<file path="src/rtl/pong_pkg.sv">
// Shared Pong definitions: match state encoding, screen and paddle geometry,
// and the paddle shrink rule.
package pong_pkg;

    localparam int SCREEN_W      = 640;
    localparam int WIDTH_DEFAULT = 150;
    localparam int WIDTH_MIN     = 40;

    typedef enum logic [2:0] {
        ST_IDLE  = 3'd0,
        ST_SERVE = 3'd1,
        ST_PLAY  = 3'd2,
        ST_POINT = 3'd3,
        ST_OVER  = 3'd4
    } match_state_t;

    // Floor-clamped subtraction; the comparison avoids wrapping the 10-bit width.
    function automatic logic [9:0] shrink_width(input logic [9:0] w,
                                                input int step,
                                                input int floor_w);
        if (w >= 10'(floor_w + step))
            return w - 10'(step);
        else
            return 10'(floor_w);
    endfunction

endpackage

</file>
<file path="src/rtl/pong_frame_timer.sv">
// Loadable frame_tick countdown; done fires combinationally on the tick that
// exhausts the loaded count.
module pong_frame_timer #(
    parameter int CW = 8
) (
    input  logic          clk,
    input  logic          reset,
    input  logic          load,
    input  logic [CW-1:0] load_val,
    input  logic          tick,
    output logic          done
);

    logic [CW-1:0] count;

    always_ff @(posedge clk) begin
        if (reset)
            count <= '0;
        else if (load)
            count <= load_val;
        else if (tick && count != '0)
            count <= count - CW'(1);
    end

    assign done = tick && (count == CW'(1));

endmodule

</file>
<file path="src/rtl/match_controller.sv">
// Pong rally/match sequencer: scoring, serve timing, paddle shrink, winner.
// Paddle shrink is built only when PADDLE_SHRINK_EN is defined.
module match_controller
    import pong_pkg::*;
#(
    parameter int WIDTH_DEFAULT   = pong_pkg::WIDTH_DEFAULT,
    parameter int WIDTH_MIN       = pong_pkg::WIDTH_MIN,
    parameter int SHRINK_STEP     = 10,
    parameter int HITS_PER_SHRINK = 4,
    parameter int WIN_SCORE       = 7,
    parameter int SERVE_FRAMES    = 60,
    parameter int POINT_FRAMES    = 90
) (
    input  logic       clk,
    input  logic       reset,
    input  logic       frame_tick,
    input  logic       start,
    input  logic       hit1,
    input  logic       hit2,
    input  logic       miss1,
    input  logic       miss2,
    output logic       paddle_rst,
    output logic       game_end,
    output logic       ball_launch,
    output logic       serve_to,
    output logic [9:0] paddle1_width,
    output logic [9:0] paddle2_width,
    output logic [3:0] score1,
    output logic [3:0] score2,
    output logic [2:0] state
);

    match_state_t st_q, st_n;
    logic [3:0]   s1_q, s1_n, s2_q, s2_n;
    logic         serve_q, serve_n, prst_q, prst_n, launch_q, launch_n, gend_q, gend_n;
    logic         start_q, start_rise;
    logic         tmr_load, tmr_tick, tmr_done;
    logic [7:0]   tmr_val;
    logic [1:0]   hit_ok;
    logic         clr_hits, clr_match;

    assign start_rise = start & ~start_q;
    assign tmr_tick   = frame_tick && (st_q == ST_SERVE || st_q == ST_POINT);

    pong_frame_timer #(.CW(8)) u_timer (
        .clk      (clk),
        .reset    (reset),
        .load     (tmr_load),
        .load_val (tmr_val),
        .tick     (tmr_tick),
        .done     (tmr_done)
    );

    always_comb begin
        st_n      = st_q;
        s1_n      = s1_q;
        s2_n      = s2_q;
        serve_n   = serve_q;
        prst_n    = 1'b0;
        launch_n  = 1'b0;
        tmr_load  = 1'b0;
        tmr_val   = 8'(SERVE_FRAMES);
        hit_ok    = '0;
        clr_hits  = 1'b0;
        clr_match = 1'b0;
        unique case (st_q)
            ST_IDLE, ST_OVER: begin
                if (start_rise) begin
                    st_n      = ST_SERVE;
                    s1_n      = '0;
                    s2_n      = '0;
                    serve_n   = 1'b0;
                    prst_n    = 1'b1;
                    clr_match = 1'b1;
                    tmr_load  = 1'b1;
                end
            end
            ST_SERVE: begin
                if (tmr_done) begin
                    st_n     = ST_PLAY;
                    launch_n = 1'b1;
                end
            end
            ST_PLAY: begin
                // A miss ends the rally, so a same-cycle hit never counts.
                if (miss1 || miss2) begin
                    st_n     = ST_POINT;
                    tmr_load = 1'b1;
                    tmr_val  = 8'(POINT_FRAMES);
                    if (miss1 && !miss2) begin
                        s2_n    = s2_q + 4'd1;
                        serve_n = 1'b0;
                    end else if (miss2 && !miss1) begin
                        s1_n    = s1_q + 4'd1;
                        serve_n = 1'b1;
                    end
                end else begin
                    hit_ok = {hit2, hit1};
                end
            end
            ST_POINT: begin
                if (tmr_done) begin
                    if (s1_q == 4'(WIN_SCORE) || s2_q == 4'(WIN_SCORE)) begin
                        st_n = ST_OVER;
                    end else begin
                        st_n     = ST_SERVE;
                        prst_n   = 1'b1;
                        clr_hits = 1'b1;
                        tmr_load = 1'b1;
                    end
                end
            end
            default: st_n = ST_IDLE;
        endcase
        gend_n = (st_n == ST_IDLE || st_n == ST_POINT || st_n == ST_OVER);
    end

    always_ff @(posedge clk) begin
        if (reset) begin
            st_q     <= ST_IDLE;
            s1_q     <= '0;
            s2_q     <= '0;
            serve_q  <= 1'b0;
            prst_q   <= 1'b0;
            launch_q <= 1'b0;
            gend_q   <= 1'b1;
            start_q  <= 1'b0;
        end else begin
            st_q     <= st_n;
            s1_q     <= s1_n;
            s2_q     <= s2_n;
            serve_q  <= serve_n;
            prst_q   <= prst_n;
            launch_q <= launch_n;
            gend_q   <= gend_n;
            start_q  <= start;
        end
    end

`ifdef PADDLE_SHRINK_EN
    logic [3:0] hc1_q, hc2_q;
    logic [9:0] w1_q, w2_q;

    always_ff @(posedge clk) begin
        if (reset || clr_match) begin
            hc1_q <= '0;
            hc2_q <= '0;
            w1_q  <= 10'(WIDTH_DEFAULT);
            w2_q  <= 10'(WIDTH_DEFAULT);
        end else if (clr_hits) begin
            hc1_q <= '0;
            hc2_q <= '0;
        end else begin
            if (hit_ok[0]) begin
                if (hc1_q == 4'(HITS_PER_SHRINK - 1)) begin
                    hc1_q <= '0;
                    w1_q  <= shrink_width(w1_q, SHRINK_STEP, WIDTH_MIN);
                end else begin
                    hc1_q <= hc1_q + 4'd1;
                end
            end
            if (hit_ok[1]) begin
                if (hc2_q == 4'(HITS_PER_SHRINK - 1)) begin
                    hc2_q <= '0;
                    w2_q  <= shrink_width(w2_q, SHRINK_STEP, WIDTH_MIN);
                end else begin
                    hc2_q <= hc2_q + 4'd1;
                end
            end
        end
    end

    assign paddle1_width = w1_q;
    assign paddle2_width = w2_q;
`else
    logic unused_shrink;
    assign unused_shrink = ^{hit_ok, clr_hits, clr_match};
    assign paddle1_width = 10'(WIDTH_DEFAULT);
    assign paddle2_width = 10'(WIDTH_DEFAULT);
`endif

    assign state       = st_q;
    assign score1      = s1_q;
    assign score2      = s2_q;
    assign serve_to    = serve_q;
    assign paddle_rst  = prst_q;
    assign ball_launch = launch_q;
    assign game_end    = gend_q;

endmodule

</file>
<file path="config.mk">
export PLATFORM = ihp-sg13g2
export DESIGN_NAME = match_controller
export DESIGN_NICKNAME = d
export VERILOG_FILES = /design/src/rtl/pong_pkg.sv /design/src/rtl/pong_frame_timer.sv /design/src/rtl/match_controller.sv
export SDC_FILE = /design/constraint.sdc
export NUM_CORES = 1
export LEC_CHECK = 0
export BUFFER_PORTS_ARGS = -buffer_cell sg13g2_buf_2
export CAP_MARGIN = 20
export CORE_MARGIN = 25
export CORE_UTILIZATION = 30
export CTS_CLUSTER_DIAMETER = 80
export DETAILED_ROUTE_END_ITERATION = 7
export PLACE_DENSITY_LB_ADDON = 0.05
export SLEW_MARGIN = 25
export SYNTH_ARGS = -nofsm -noshare
export SYNTH_HDL_FRONTEND = slang
export SYNTH_SLANG_ARGS = --single-unit
</file>
<file path="constraint.sdc">
create_clock -name clk -period 1.1 [get_ports clk]
set_input_delay 0.055 -clock clk [delete_from_list [all_inputs] [get_ports clk]]
set_output_delay 0.055 -clock clk [all_outputs]
set_load 0.03 [all_outputs]
</file>
==> impl_metrics.env, run 1 <==
export IMPL_syn_to_final_growth_pct=37.5
export IMPL_fill_cells=511
export IMPL_multi_input_area_um2=1190
export IMPL_clock_sinks=24
export IMPL_cp_data_required_time_ps=1160
export IMPL_maxSlewHeadroom_pct=87.9
export IMPL_synth_seq_cells=24
export IMPL_period_minus_slack_ps=1140
export IMPL_path_max_fanout=5
export IMPL_crit_path_start_kind="flip-flop"
export IMPL_synth_top_area_share_pct=46.7
export IMPL_layout_commonest_cell="buf_1"
export IMPL_track_usage_pct=3.93
export IMPL_synthTopCellsByArea="dfrbpq_1 47%, a21oi_1 6.8%, buf_1 6.6%"
export IMPL_final_nets=276
export IMPL_ys_types=32
export IMPL_grt_pass1_wl_um=8610
export IMPL_tightest_slew_ps=304
export IMPL_leakage_nw=287
export IMPL_cts_buffer_depth=2
export IMPL_slew_violations=0
export IMPL_grt_pass1_vias=1342
export IMPL_rows=23
export IMPL_dpl_worst_slack_ps=-111
export IMPL_vias=1299
export IMPL_finalClockSkew_ps=3.62
export IMPL_clk_pin_slew_ps=50
export IMPL_die_h_um=142
export IMPL_antennaDiodeCount=0
export IMPL_clk_latency_ps=190
export IMPL_drv_cap=0
export IMPL_ff_latch_area_um2=1180
export IMPL_placed_area_um2=3160
export IMPL_holdWs_ps=20.7
export IMPL_layout_common_cells="47 x buf_1, 32 x tiehi, 32 x buf_2, 21 x dfrbpq_1, 13 x a21oi_1"
export IMPL_ant_nets=0
export IMPL_grt_max_degree=9
export IMPL_die_w_um=142
export IMPL_synth_cells=167
export IMPL_synth_area_um2=2520
export IMPL_path_class="reg2reg"
export IMPL_synth_ff_type="dfrbpq_1"
export IMPL_setup_ws_ps=-43.6
export IMPL_crit_path_end_kind="flip-flop"
export IMPL_seq_area_frac_synth_pct=46.7
export IMPL_numCtsBuffers=5
export IMPL_final_area_um2=3460
export IMPL_syn_area_per_cell_um2=15.1
export IMPL_worstHoldPathType="in2reg"
export IMPL_ir_drop_v=0.00468
export IMPL_ys_warn_count=1
export IMPL_grt_ovfl_total=0
export IMPL_grt_setup_unrepaired="yes"
export IMPL_antenna_found_initial=0
export IMPL_first_iter_violations=69
export IMPL_cp_arrival_ps=1200
export IMPL_drv_fanout=0
export IMPL_clock_root_buffer="buf_4"
export IMPL_hpwl_um=4520
export IMPL_cts_tree="done"
export IMPL_coreArea_um2=7890
export IMPL_die_area_um2=20000
export IMPL_drive_gt1_share_pct=24.2
export IMPL_fin_util_pct=43.9
export IMPL_gp_routability_congestion=0.584
export IMPL_fmax_mhz=874
export IMPL_finalSetupViolCount=5
export IMPL_post_route_period_util_pct=104
export IMPL_violations="setup timing"
export IMPL_wl_per_cell_um=20.7
export IMPL_wl_um=5570
export IMPL_drc_errors=0
export IMPL_htreeDepth=2
export IMPL_dr_pass1_iters=4
export IMPL_io_buffers=20
export IMPL_vias_per_cell=4.83
export IMPL_yosysTopAreaCell="dfrbpq_1"
export IMPL_power_per_cell_area_nw_per_um2=532
export IMPL_hold_viol=0
export IMPL_pin_count=43
export IMPL_setup_tns_ps=-99.9
export IMPL_status="finished, violations left"
export IMPL_tapCellCount=0
export IMPL_start_util_pct=31.9
through the flow:
step / total power, mW / std cells
finish: 1.84 / 269
global route: 1.92 / 269
CTS: 1.83 / 266
detailed placement: 1.44 / 250
global placement: 1.44 / 250
floorplan: 1.39 / 209
report_power, final:
part	internal [mW]	total, mW	switching [mW]
sequential	1.21	1.22	0.00832
combinational	0.0774	0.235	0.157
clock	0.198	0.388	0.190
total	1.48	1.84	0.355
timing repair:
action / CTS / global route
setup buffers: 8 / 3
pin swaps: 4 / 4
resized for setup: 5 / 21
hold endpoints to repair: 0 / 0
hold buffers: 0 / 0
endpoints found under the setup margin: 15 / 23
worst paths after layout:
kind | start | endpoint | slack, ps | cells past startpoint
setup / recovery | state[2] | u_timer.count[6] | -40 | 6
hold / removal | start | start_q | 20 | 2
setup reg to reg | state[2] | u_timer.count[6] | -40 | 6
hold reg to reg | score1[3] | score1[3] | 330 | 2
per-layer routing:
layer	routed length [um]	global-route usage (%)
Metal4	31	0
Metal3	2360	5.98
Metal5	0	0
Metal2	3170	10.2
sequential cells by signal, indices dropped and copies added, names as in the netlist:
| register | flops |
|---|---|
| u_timer.count | 8 |
| score1 | 4 |
| score2 | 4 |
| state | 3 |
| ball_launch | 1 |
| game_end | 1 |
| paddle_rst | 1 |
| serve_to | 1 |
| start_q | 1 |
cell type report:
type	instances	area share, %
Multi-Input combinational cell	108	34.3
Timing Repair Buffer	77	18.3
Sequential cell	24	34.1
Inverter	8	1.26
Tie cell	44	9.23
Clock buffer	8	2.73
synthesized netlist by cell type (2+ instances only):
cell type / instances
dfrbpq_1: 24
buf_1: 23
a21oi_1: 19
nor3_1: 14
nor2_1: 9
o21ai_1: 9
inv_1: 8
nand2_1: 8
nor2b_1: 7
nand2b_1: 5
nor4_1: 4
xor2_1: 4
and2_1: 3
and3_1: 3
nand3_1: 3
or2_1: 3
nand3b_1: 2
or2_2: 2
or3_1: 2
or3_2: 2
or4_1: 2
critical path, stage by stage (launching register included):
cell      delay, ps
dfrbpq_2        210
nand3b_1        160
buf_2           130
or4_1           200
nor3_2          110
xnor2_1         100
o21ai_1         110
logic make-up (layout without fill, tap and decap cells):
family,count (synthesis),after routing,synth area share [%]
xor+xnor,5,5,2.88
other cells,2,44,0.577
flops,24,24,46.7
buf+inv,33,93,9.88
compound gates,30,30,11.1
mux,1,1,0.793
simple gates,72,72,28.0
No activity file was read; power rests on OpenSTA's default activity.
==> run 2: changes to the inputs <==
Settings changed: SYNTH_HIERARCHICAL set to 1.
==> impl_metrics.env, run 2 <==
export IMPL_io_buffers=20
export IMPL_cp_cell_sequence="nor4_2, nand2_2, nor2_2, and3_1, nand2_2, nor2_2, a21oi_2, nand2_2, inv_2, nor2_2, and2_1, a21o_1"
export IMPL_path_class="reg2reg"
export IMPL_fin_util_pct=41.6
export IMPL_largest_reg_flops=8
export IMPL_tapCellCount=0
export IMPL_crit_path_end_kind="flip-flop"
export IMPL_tightest_slew_ps=214
export IMPL_drv_fanout=0
export IMPL_synth_ff_type="dfrbpq_1"
export IMPL_clock_sinks=24
export IMPL_clk_pin_slew_ps=50
export IMPL_final_area_um2=3750
export IMPL_pin_count=43
export IMPL_grt_ovfl_total=0
export IMPL_synthTopCellsByArea="dfrbpq_1 42%, buf_1 5.5%, a21oi_1 4.2%"
export IMPL_hold_viol=0
export IMPL_crit_path_start_kind="flip-flop"
export IMPL_cp_data_required_time_ps=1180
export IMPL_clock_root_buffer="buf_4"
export IMPL_synth_area_um2=2780
export IMPL_track_usage_pct=4.08
export IMPL_placed_area_um2=3510
export IMPL_violations="setup timing"
export IMPL_cp_arrival_ps=1400
export IMPL_maxSlewHeadroom_pct=91.5
export IMPL_grt_max_degree=9
export IMPL_slowest_stage="dfrbpq_2"
export IMPL_finalSetupViolCount=13
export IMPL_leakage_nw=339
export IMPL_ant_nets=0
export IMPL_layout_common_cells="59 x buf_1, 34 x tiehi, 23 x buf_2, 20 x dfrbpq_1, 14 x tielo"
export IMPL_drv_cap=0
export IMPL_ys_types=33
export IMPL_synth_common_cells="24 x dfrbpq_1, 21 x buf_1, 14 x inv_1, 13 x a21oi_1, 13 x nor2_1"
export IMPL_power_per_cell_area_nw_per_um2=519
export IMPL_cts_tree="done"
export IMPL_synth_most_common_cell="dfrbpq_1"
export IMPL_clk_latency_ps=200
export IMPL_hpwl_um=5090
export IMPL_coreArea_um2=9030
export IMPL_dr_pass1_iters=4
export IMPL_status="finished, violations left"
export IMPL_wl_per_cell_um=20.7
export IMPL_seq_area_frac_synth_pct=42.3
export IMPL_layout_commonest_cell="buf_1"
export IMPL_antenna_found_initial=0
export IMPL_die_w_um=146
export IMPL_yosysTopAreaCell="dfrbpq_1"
export IMPL_grt_pass1_vias=1589
export IMPL_drive_gt1_share_pct=19.1
export IMPL_vias=1469
export IMPL_synth_top_area_share_pct=42.3
export IMPL_vias_per_cell=4.85
export IMPL_finalClockSkew_ps=7.48
export IMPL_htreeDepth=2
export IMPL_numCtsBuffers=5
export IMPL_path_delay_family="simple AND/OR/NAND/NOR gates"
export IMPL_ys_warn_count=4
export IMPL_period_minus_slack_ps=1320
export IMPL_drc_errors=0
export IMPL_rows=25
export IMPL_gp_routability_congestion=0.486
export IMPL_setup_ws_ps=-222
export IMPL_cts_buffer_depth=2
export IMPL_first_iter_violations=52
export IMPL_path_buf_inv=1
export IMPL_path_max_fanout=6
export IMPL_fmax_mhz=756
export IMPL_ir_drop_v=0.00382
export IMPL_antennaDiodeCount=0
export IMPL_die_h_um=146
export IMPL_top_register="u_timer/count"
export IMPL_final_nets=310
export IMPL_die_area_um2=21400
export IMPL_worstHoldPathType="in2reg"
export IMPL_syn_area_per_cell_um2=14.6
export IMPL_wl_um=6280
export IMPL_synth_cells=191
export IMPL_start_util_pct=30.8
export IMPL_slew_violations=0
export IMPL_synth_seq_cells=24
export IMPL_syn_to_final_growth_pct=34.9
export IMPL_grt_setup_unrepaired="yes"
export IMPL_post_route_period_util_pct=120
export IMPL_max_stage_delay_ps=190
export IMPL_grt_pass1_wl_um=9760
run 2: changes by cell type in the layout (fill, tap and decap cells not counted), sizes merged, moves of 4 or more:
cell and change:
nor4 +7, inv +6, nor2 +5, nand2b +7, nand3 +4, nor3 -7
a21oi -5, buf +5
run 2: stage by stage:
step	power, mW	instances	worst slack (ps)	TNS, ps	hold WS (ps)
2_1_floorplan	1.44	236	-256	-1630	111
3_3_place_gp	1.51	284	-204	-1850	224
3_5_place_dp	1.51	284	-242	-2160	226
4_1_cts	1.96	305	-238	-2400	14.5
5_1_grt	2.05	303	-312	-3140	9.44
6_report	1.95	303	-222	-2000	22.5
run 2: timing repair:
| action | 4_1_cts | 5_1_grt |
|---|---|---|
| hold endpoints to repair | 0 | 0 |
| setup endpoints to repair | 14 | 22 |
| resized for setup | 4 | 12 |
| setup buffers | 17 | 5 |
| hold buffers | 0 | 0 |
| pin swaps | 5 | 8 |
run 2: worst paths after layout:
check,slack (ps),endpoint,cells past startpoint,from
worst max register to register,-220,u_timer/count[6],12,u_timer/count[6]
worst max-delay path,-220,u_timer/count[6],12,u_timer/count[6]
worst min register to register,390,u_timer/count[7],3,u_timer/count[7]
worst min-delay path,20,start_q,2,start
run 2: kinds of logic (layout without fill, tap and decap cells):
logic type             count (synthesis)  count (layout)  synth area share [%]
XOR/XNOR                               3               3                  1.57
other                                  3              48                 0.783
multiplexers                           4               4                  2.61
flip-flops                            24              24                  42.3
buffers and inverters                 37             104                  9.59
AND/OR/NAND/NOR                       87              87                  31.0
AO/OA/AOI/OAI                         33              33                  12.2
run 2: cell type report:
class | count | area, um2
Clock buffer | 8 | 94.3
Fill cell | 597 | 5270
Inverter | 14 | 78.0
Multi-Input combinational cell | 127 | 1390
Sequential cell | 24 | 1180
Tie cell | 48 | 348
Timing Repair Buffer | 82 | 659
run 2: report_power, final:
part           switching (mW)  internal (mW)
sequential             0.0104           1.22
clock                   0.206          0.199
combinational           0.192          0.122
total                   0.408           1.54
run 2: routing by layer:
metal	routed length [um]	GRT usage, %
Metal5	0	0
Metal4	55	0
Metal3	2540	6.14
Metal2	3680	10.7
==> run 3: changes to the inputs <==
Settings changed: PLACE_DENSITY set to 0.54, PLACE_DENSITY_LB_ADDON 0.05 to unset, RECOVER_POWER set to 100, SKIP_LAST_GASP set to 1.
==> impl_metrics.env, run 3 (synthesized netlist as in run 2, its figures left out) <==
export IMPL_maxSlewHeadroom_pct=92.1
export IMPL_tightest_slew_ps=198
export IMPL_ir_drop_v=0.00400
export IMPL_hold_viol=0
export IMPL_worstHoldPathType="in2reg"
export IMPL_drive_gt1_share_pct=17.4
export IMPL_layout_commonest_cell="buf_1"
export IMPL_cp_data_required_time_ps=1180
export IMPL_track_usage_pct=3.88
export IMPL_placed_area_um2=3510
export IMPL_gp_routability_congestion=0.465
export IMPL_internal_power_mw=1.50
export IMPL_critPathCapture="u_timer/count[6]"
export IMPL_p_comb_share_pct=15.5
export IMPL_path_class="reg2reg"
export IMPL_max_stage_delay_ps=190
export IMPL_die_w_um=146
export IMPL_grt_ovfl_total=0
export IMPL_period_minus_slack_ps=1320
export IMPL_clk_pin_slew_ps=40
export IMPL_final_area_um2=3720
export IMPL_ant_nets=0
export IMPL_dpl_worst_slack_ps=-241
export IMPL_holdWs_ps=27.7
export IMPL_r2r_start="u_timer/count[6]"
export IMPL_ff_latch_area_um2=1180
export IMPL_crit_path_end_kind="flip-flop"
export IMPL_slowest_stage="dfrbpq_2"
export IMPL_top_register="u_timer/count"
export IMPL_grt_pass1_vias=1466
export IMPL_grt_pass1_wl_um=9370
export IMPL_cp_cell_sequence="nor4_2, nand2_2, nor2_2, and3_1, nand2_2, nor2_2, a21oi_2, nand2_2, inv_2, nor2_2, and2_1, a21o_1"
export IMPL_slew_violations=0
export IMPL_cts_hold_buf=0
export IMPL_drc_errors=0
export IMPL_cts_tree="done"
export IMPL_tapCellCount=0
export IMPL_vias_per_cell=4.83
export IMPL_wl_per_cell_um=20.0
export IMPL_io_buffers=20
export IMPL_finalSetupViolCount=12
export IMPL_multi_input_area_um2=1390
export IMPL_layout_common_cells="61 x buf_1, 34 x tiehi, 20 x dfrbpq_1, 16 x buf_2, 14 x tielo"
export IMPL_r2r_end="u_timer/count[6]"
export IMPL_wl_um=5990
export IMPL_coreArea_um2=9030
export IMPL_largest_reg_flops=8
export IMPL_grt_use_metal4_pct=0
export IMPL_power_frac_seq_pct=65.1
export IMPL_final_nets=308
export IMPL_setup_ws_ps=-221
export IMPL_drv_cap=0
export IMPL_cp_arrival_ps=1400
export IMPL_pin_count=43
export IMPL_rows=25
export IMPL_leakage_nw=341
export IMPL_post_route_period_util_pct=120
export IMPL_clock_root_buffer="buf_4"
export IMPL_p_clk_share_pct=19.4
export IMPL_grt_max_degree=9
export IMPL_clk_latency_ps=190
export IMPL_swShare_pct=20.2
export IMPL_violations="setup timing"
export IMPL_dr_pass1_iters=4
export IMPL_vias=1443
export IMPL_clock_sinks=24
export IMPL_first_iter_violations=57
export IMPL_startpoint="u_timer/count[6]"
export IMPL_fill_cells=595
export IMPL_p_sw_mw=0.381
export IMPL_reg2regPathDepth=12
export IMPL_use_metal3_pct=5.80
export IMPL_start_util_pct=30.8
export IMPL_die_h_um=146
export IMPL_drv_fanout=0
export IMPL_antennaDiodeCount=0
export IMPL_die_area_um2=21400
export IMPL_finalPower_mw=1.89
export IMPL_fmax_mhz=757
export IMPL_status="finished, violations left"
export IMPL_crit_path_start_kind="flip-flop"
export IMPL_htreeDepth=2
export IMPL_antenna_found_initial=0
export IMPL_power_per_cell_area_nw_per_um2=508
export IMPL_hpwl_um=5010
export IMPL_finalClockSkew_ps=5.11
export IMPL_path_max_fanout=5
export IMPL_grt_use_metal2_pct=10.3
export IMPL_syn_to_final_growth_pct=33.6
export IMPL_r2r_slack_ps=-220
export IMPL_cts_buffer_depth=2
export IMPL_busiest_layer="Metal2"
export IMPL_grt_setup_unrepaired="yes"
export IMPL_setup_tns_ps=-2080
export IMPL_numCtsBuffers=5
-- run 3: cell count changes in the layout (fill, tap and decap cells not counted) --
cell     before  now
a21oi_1      10   11
a21oi_2       4    3
buf_1        59   61
buf_2        23   16
buf_4         8    9
nor2b_1       7    6
nor2b_2       1    2
-- run 3: metrics by stage --
step | utilization [%] | cells
floorplan | - | 236
global placement | 38.9 | 285
detailed placement | 38.9 | 285
CTS | 40.4 | 298
finish | 41.2 | 299
global route | 41.2 | 299
-- run 3: worst max-delay path: cells and delay by family (launching register included) --
family / cells / cell delay (ps)
AND/OR/NAND/NOR: 9 / 820
flip-flops: 1 / 190
AO/OA/AOI/OAI: 2 / 150
buffers and inverters: 1 / 40
-- run 3: timing repair --
action	4_1_cts	5_1_grt
pin swaps	6	5
setup buffers	8	5
resized for setup	1	13
endpoints found under the hold margin	0	0
setup endpoints to repair	13	22
-- run 3: worst min-delay path by stage --
stage,from,endpoint,slack [ps],cells past startpoint
floorplan,reset,u_timer/count[1],110,1
global placement,start,start_q,220,2
detailed placement,reset,ball_launch,230,2
CTS,reset,ball_launch,20,2
global route,reset,ball_launch,20,2
finish,reset,ball_launch,30,2
-- run 3: layout make-up --
cell class | count | area share, %
clock buffers | 6 | 2.15
inverters | 14 | 2.10
multi-input cells | 127 | 37.4
flip-flops and latches | 24 | 31.8
tie cells | 48 | 9.38
repair buffers | 80 | 17.2
-- run 3: layer usage --
layer   share of wire [%]  up-vias  wire length [um]
Metal3                 40        4              2380
Metal2                 60      612              3590
Metal1                  -      827                 -
Metal4               0.40        0                24
Metal5                  0        -                 0
-- run 3: power groups by stage --
stage	sequential [mW]	combinational, mW	clock (mW)
2_1_floorplan	1.26	0.184	0
4_1_cts	1.23	0.276	0.387
3_5_place_dp	1.24	0.267	0
5_1_grt	1.23	0.323	0.420
6_report	1.23	0.291	0.366
3_3_place_gp	1.24	0.268	0
